## src/rtl/instruction_fetch_unit.sv

```systemverilog
`default_nettype none
// ============================================================================
// Module   : instruction_fetch_unit
// Purpose  : Fetches 26-bit instruction words from byte-wide program memory,
//            four big-endian beats per word, whenever instructionPointer moves.
// Options  : ILLEGAL_OPCODE_CHECK_EN adds illegalOpcode and no-op substitution.
// Revision : 1.0 - initial release
// ============================================================================
module instruction_fetch_unit #(
   parameter int ADDR_W    = 18,
   parameter int BASE_ADDR = 0
) (
   input  logic              clock,
   input  logic              reset,
   input  logic [15:0]       instructionPointer,
   output logic [25:0]       instruction,
   output logic              instructionValid,
   output logic              fetchBusy,
   output logic [ADDR_W-1:0] memAddress,
   output logic              memRead,
   input  logic              memReady,
   input  logic [7:0]        memData
`ifdef ILLEGAL_OPCODE_CHECK_EN
   ,
   output logic              illegalOpcode
`endif
);

   typedef enum logic [0:0] {
      ST_IDLE  = 1'b0,
      ST_FETCH = 1'b1
   } state_t;

   state_t            r_state, w_nextState;
   logic [15:0]       r_fetchedIp, w_nextFetchedIp;
   logic              r_reloadPending, w_nextReloadPending;
   logic [25:0]       r_instruction, w_nextInstruction;
   logic              r_valid, w_nextValid;
   logic              r_busy, w_nextBusy;
   logic              r_memRead, w_nextMemRead;
   logic [ADDR_W-1:0] r_memAddress, w_nextMemAddress;
   logic [1:0]        r_beat, w_nextBeat;
   logic [17:0]       r_shadow, w_nextShadow;
   logic [ADDR_W-1:0] w_beat0Addr;
   logic [25:0]       w_word;
   logic              w_ipMoved;
`ifdef ILLEGAL_OPCODE_CHECK_EN
   logic              r_illegal, w_nextIllegal;
   logic              w_opcodeLegal;
`endif

   // Byte address wraps naturally modulo 2**ADDR_W through truncation.
   assign w_beat0Addr = ADDR_W'(BASE_ADDR) + ADDR_W'({instructionPointer, 2'b00});
   assign w_ipMoved   = (instructionPointer != r_fetchedIp);
   assign w_word      = {r_shadow, memData};

`ifdef ILLEGAL_OPCODE_CHECK_EN
   always_comb begin
      w_opcodeLegal = 1'b0;
      case (w_word[25:22])
         4'd1, 4'd2, 4'd3, 4'd5, 4'd6, 4'd7: w_opcodeLegal = 1'b1;
         default:                            w_opcodeLegal = 1'b0;
      endcase
   end
`endif

   always_ff @(posedge clock or posedge reset) begin
      if (reset) begin
         r_state         <= ST_IDLE;
         r_fetchedIp     <= '0;
         r_reloadPending <= 1'b1;
         r_instruction   <= '0;
         r_valid         <= 1'b0;
         r_busy          <= 1'b0;
         r_memRead       <= 1'b0;
         r_memAddress    <= '0;
         r_beat          <= '0;
         r_shadow        <= '0;
`ifdef ILLEGAL_OPCODE_CHECK_EN
         r_illegal       <= 1'b0;
`endif
      end else begin
         r_state         <= w_nextState;
         r_fetchedIp     <= w_nextFetchedIp;
         r_reloadPending <= w_nextReloadPending;
         r_instruction   <= w_nextInstruction;
         r_valid         <= w_nextValid;
         r_busy          <= w_nextBusy;
         r_memRead       <= w_nextMemRead;
         r_memAddress    <= w_nextMemAddress;
         r_beat          <= w_nextBeat;
         r_shadow        <= w_nextShadow;
`ifdef ILLEGAL_OPCODE_CHECK_EN
         r_illegal       <= w_nextIllegal;
`endif
      end
   end

   always_comb begin
      w_nextState         = r_state;
      w_nextFetchedIp     = r_fetchedIp;
      w_nextReloadPending = r_reloadPending;
      w_nextInstruction   = r_instruction;
      w_nextValid         = r_valid;
      w_nextBusy          = r_busy;
      w_nextMemRead       = r_memRead;
      w_nextMemAddress    = r_memAddress;
      w_nextBeat          = r_beat;
      w_nextShadow        = r_shadow;
`ifdef ILLEGAL_OPCODE_CHECK_EN
      w_nextIllegal       = r_illegal;
`endif
      case (r_state)
         ST_IDLE: begin
            if (w_ipMoved || r_reloadPending) begin
               w_nextFetchedIp     = instructionPointer;
               w_nextReloadPending = 1'b0;
               w_nextValid         = 1'b0;
               w_nextBusy          = 1'b1;
               w_nextMemRead       = 1'b1;
               w_nextBeat          = 2'd0;
               w_nextMemAddress    = w_beat0Addr;
`ifdef ILLEGAL_OPCODE_CHECK_EN
               w_nextIllegal       = 1'b0;
`endif
               w_nextState         = ST_FETCH;
            end
         end
         ST_FETCH: begin
            if (memReady) begin
               case (r_beat)
                  2'd0:    w_nextShadow[17:16] = memData[1:0];
                  2'd1:    w_nextShadow[15:8]  = memData;
                  2'd2:    w_nextShadow[7:0]   = memData;
                  default: ;
               endcase
               // A pointer move mid-fetch throws away the partial word.
               if (w_ipMoved) begin
                  w_nextFetchedIp  = instructionPointer;
                  w_nextBeat       = 2'd0;
                  w_nextMemAddress = w_beat0Addr;
               end else if (r_beat != 2'd3) begin
                  w_nextBeat       = r_beat + 2'd1;
                  w_nextMemAddress = r_memAddress + ADDR_W'(1);
               end else begin
`ifdef ILLEGAL_OPCODE_CHECK_EN
                  w_nextInstruction = w_opcodeLegal ? w_word : 26'd0;
                  w_nextIllegal     = ~w_opcodeLegal;
`else
                  w_nextInstruction = w_word;
`endif
                  w_nextValid       = 1'b1;
                  w_nextMemRead     = 1'b0;
                  w_nextBusy        = 1'b0;
                  w_nextState       = ST_IDLE;
               end
            end
         end
         default: w_nextState = ST_IDLE;
      endcase
   end

   assign instruction      = r_instruction;
   assign instructionValid = r_valid;
   assign fetchBusy        = r_busy;
   assign memAddress       = r_memAddress;
   assign memRead          = r_memRead;
`ifdef ILLEGAL_OPCODE_CHECK_EN
   assign illegalOpcode    = r_illegal;
`endif

endmodule
`default_nettype wire

```

## config.mk

```make
export PLATFORM = asap7
export DESIGN_NAME = instruction_fetch_unit
export DESIGN_NICKNAME = d
export VERILOG_FILES = /design/src/rtl/instruction_fetch_unit.sv
export SDC_FILE = /design/constraint.sdc
export NUM_CORES = 1
export LEC_CHECK = 0
export BUFFER_PORTS_ARGS = -buffer_cell BUFx2_ASAP7_75t_R
export CAP_MARGIN = 20
export CORE_ASPECT_RATIO = 0.7
export CORE_MARGIN = 0.5
export CORE_UTILIZATION = 40
export CORNER = BC
export DETAILED_ROUTE_END_ITERATION = 16
export PLACE_DENSITY_LB_ADDON = 0.3
export SETUP_SLACK_MARGIN = 20.0
export SLEW_MARGIN = 10
export SYNTH_ARGS = -nofsm -noshare
export SYNTH_HDL_FRONTEND = slang
export SYNTH_SLANG_ARGS = --single-unit
```

## constraint.sdc

```tcl
# times in ps, capacitances in fF
create_clock -name clock -period 504 [get_ports clock]
set_input_delay 151.2 -clock clock [delete_from_list [all_inputs] [get_ports clock]]
set_output_delay 151.2 -clock clock [all_outputs]
set_load 0.5 [all_outputs]
```

==> summary.txt <==
Worst setup path
  – CP startpoint kind: input port
  – Worst R2R Path Depth: 7
  – Setup CP Type: input port to flip-flop
  – Data required, critical path: approximately 540 ps
  – CP arrival: 414 ps
  – CP endpoint kind: flip-flop
  – CP Max Fanout: 30

Yosys
  – Synthesis-stage register bit count: 84
  – Ys flop type: DFFASRHQNx1
  – Register area share after synthesis: between 40 and 50%
  – Synth Cell Area: about 67 sq um
  – Mapped Cells: 445
  – Synth area leaders: DFFASRHQNx1, INVx1, OA21x2
  – Syn. warnings: 1
  – Leading area contributor after synthesis: DFFASRHQNx1
  – Avg Cell Area, Syn: around 0.15 sq um
  – Post-synth top area share: a little under half
  – Ys async rst share: 100.0%
  – Distinct cells, synth: 34

Global route
  – First-pass GRT wire length: between 2000 and 2500 um
  – Number of global-route vias before repair: between 4000 and 5000
  – GRT Total Usage: 8.951%
  – Pin count of the biggest net entering global routing: between 40 and 50
  – Remaining global-route overflow: 0

CTS
  – Worst-Skew Late Latency: just under 50 ps
  – TritonCTS Sinks: 84
  – Hold-fix buffers, CTS: 0
  – CTS H-Tree Depth: 3
  – Clock Path Buffers: 2
  – Clock root cell: BUFx4
  – Cts repair resizes: 0
  – CTS tree: done
  – CTS Buf Count: 9
  – Clock transition at path regs: ~19 ps
  – Number of setup buffers added after CTS: 0

Place
  – Post-detail-place hpwl: ~1000 um
  – RD Place Congestion: 0.5584
  – Place WS: just under 80 ps
  – IO buf count: 73

Floorplan
  – Die area: between 150 and 200 sq um
  – Core area: about 160 sq um
  – Initial Util: between 40 and 50%
  – Core Rows: 39
  – Die Y-Extent: around 12 um
  – DIE WIDTH: 16.44 um
  – Ports: 74

Power
  – Power Dens Cells: between 5000 and 6000 mW/mm^2
  – Peak VDD IR: 0.001882 V
  – Lkg Pwr: between 0.04 and 0.05 uW

STA
  – Unrepaired setup endpoints after global routing: false
  – Final count of hold timing violations: 0
  – Clk_skew: about 4.4 ps
  – Max frequency: 2629 MHz
  – Final setup fails: 0
  – Slew @ Worst Pin: about 150 ps
  – Final min period: roughly 380 ps
  – TNS Setup: 0 ps
  – Slew HR: a little over half
  – Pins Over Slew Limit: 0
  – Final period util: between 70% and 80%
  – Setup slack after layout: around 120 ps

Worst hold path
  – Path type of the worst min-delay path: flip-flop to flip-flop
  – Hold Path Depth: 1

Route
  – 1st-iter DRT viols: 107
  – Routed length per instance: about 2.0 um
  – DR vias: about 4600
  – DRC viols: 0
  – Overall routed net length: roughly 1400 um
  – Final ANT Viol Nets: 0
  – Via density: approximately 7
  – Drt pass-1 iters: 4

Cells and area
  – Most frequent cells in the layout: DFFASRHQNx1, TIEHIx1, BUFx2
  – Layout area overhead: 16.22%
  – Ant. Diodes: 0
  – Share of cells above drive strength 1: between 30% and 40%
  – Final nets: 617

Job
  – Max Cap Viol: 0

Run status
  – Outcome: finished, final reports clean
==> worst max-delay path, stage by stage <==
cell     delay (ps)
BUFx2            15
XNOR2x1          17
OR4x1            24
OR5x1            50
BUFx3            37
OR3x1            31
NAND2x2          45
AO32x2           37
==> cell usage after synthesis, types with 12 or more instances <==
library cell,number
AND2x2,22
AND3x1,12
AO21x1,24
AO32x2,14
AOI21x1,20
DFFASRHQNx1,84
INVx1,72
NAND2x1,24
OA21x2,27
OAI21x1,18
OR2x2,17
OR3x1,16
OR4x1,17
==> power by group <==
part	leakage (uW)	internal (uW)	switching, uW
registers	0.0101	204	9.01
clock network	0.00160	91.8	87.6
logic	0.0293	30.3	36.2
total	0.0409	327	133
==> per-layer routing <==
layer | wire length (um) | global-route usage [%] | vias up | part of all wire, %
M1 | - | - | 1688 | -
M2 | 610 | 24.29 | 2589 | 45
M3 | 579 | 14.95 | 296 | 42
M4 | 139 | 3.236 | 55 | 10
M5 | 36 | 2.151 | 0 | 2.6
M6 | 0 | 0 | 0 | 0
M7 | 0 | 0 | - | 0
==> final cells by class <==
class | count | area, sq um
Sequential cell | 84 | 31.84
Fill cell | 858 | 84.52
Clock buffer | 14 | 1.808
Clock inverter | 2 | 0.1604
Timing Repair Buffer | 79 | 5.963
Inverter | 72 | 3.164
Multi-Input combinational cell | 260 | 28.65
Tap cell | 78 | 2.274
Tie cell | 84 | 3.674
==> flip-flops by register name (all words and copies together) (netlist names) <==
signal / cells
r_reloadPending: 1
memRead: 1
memAddress: 18
r_state: 1
instruction: 26
r_shadow: 18
instructionValid: 1
r_beat: 2
r_fetchedIp: 16
==> cell families after synthesis <==
logic type	Yosys count	synth area share, %
AND/OR/NAND/NOR	125	17.70
AO/OA/AOI/OAI	119	21.22
buffers and inverters	100	9.266
flip-flops	84	47.73
XOR/XNOR	16	4.021
other	1	0.06556
==> final timing paths <==
kind / from / end / slack, ps
setup / recovery: instructionPointer[5] / r_beat[1] / 124
hold / removal: r_shadow[10] / instruction[18] / 38
setup reg to reg: r_fetchedIp[0] / r_beat[1] / 192
hold reg to reg: r_shadow[10] / instruction[18] / 38
max in group asynchronous: reset / r_shadow[14] / 292
min in group asynchronous: reset / memRead / 129
==> per-stage QoR <==
stage	utilization, %	hold slack [ps]	power [uW]	std cells	area, sq um
global route	47.85	40.09	473.3	673	77.54
finish	47.85	38.05	459.3	673	77.54
floorplan	-	37.04	269.5	528	70.35
detailed placement	46.63	38.46	285.7	657	75.57
CTS	47.85	38.60	462.3	673	77.54
global placement	46.63	38.33	284.8	657	75.57
Note: power is estimated with default switching activity, not from simulation.
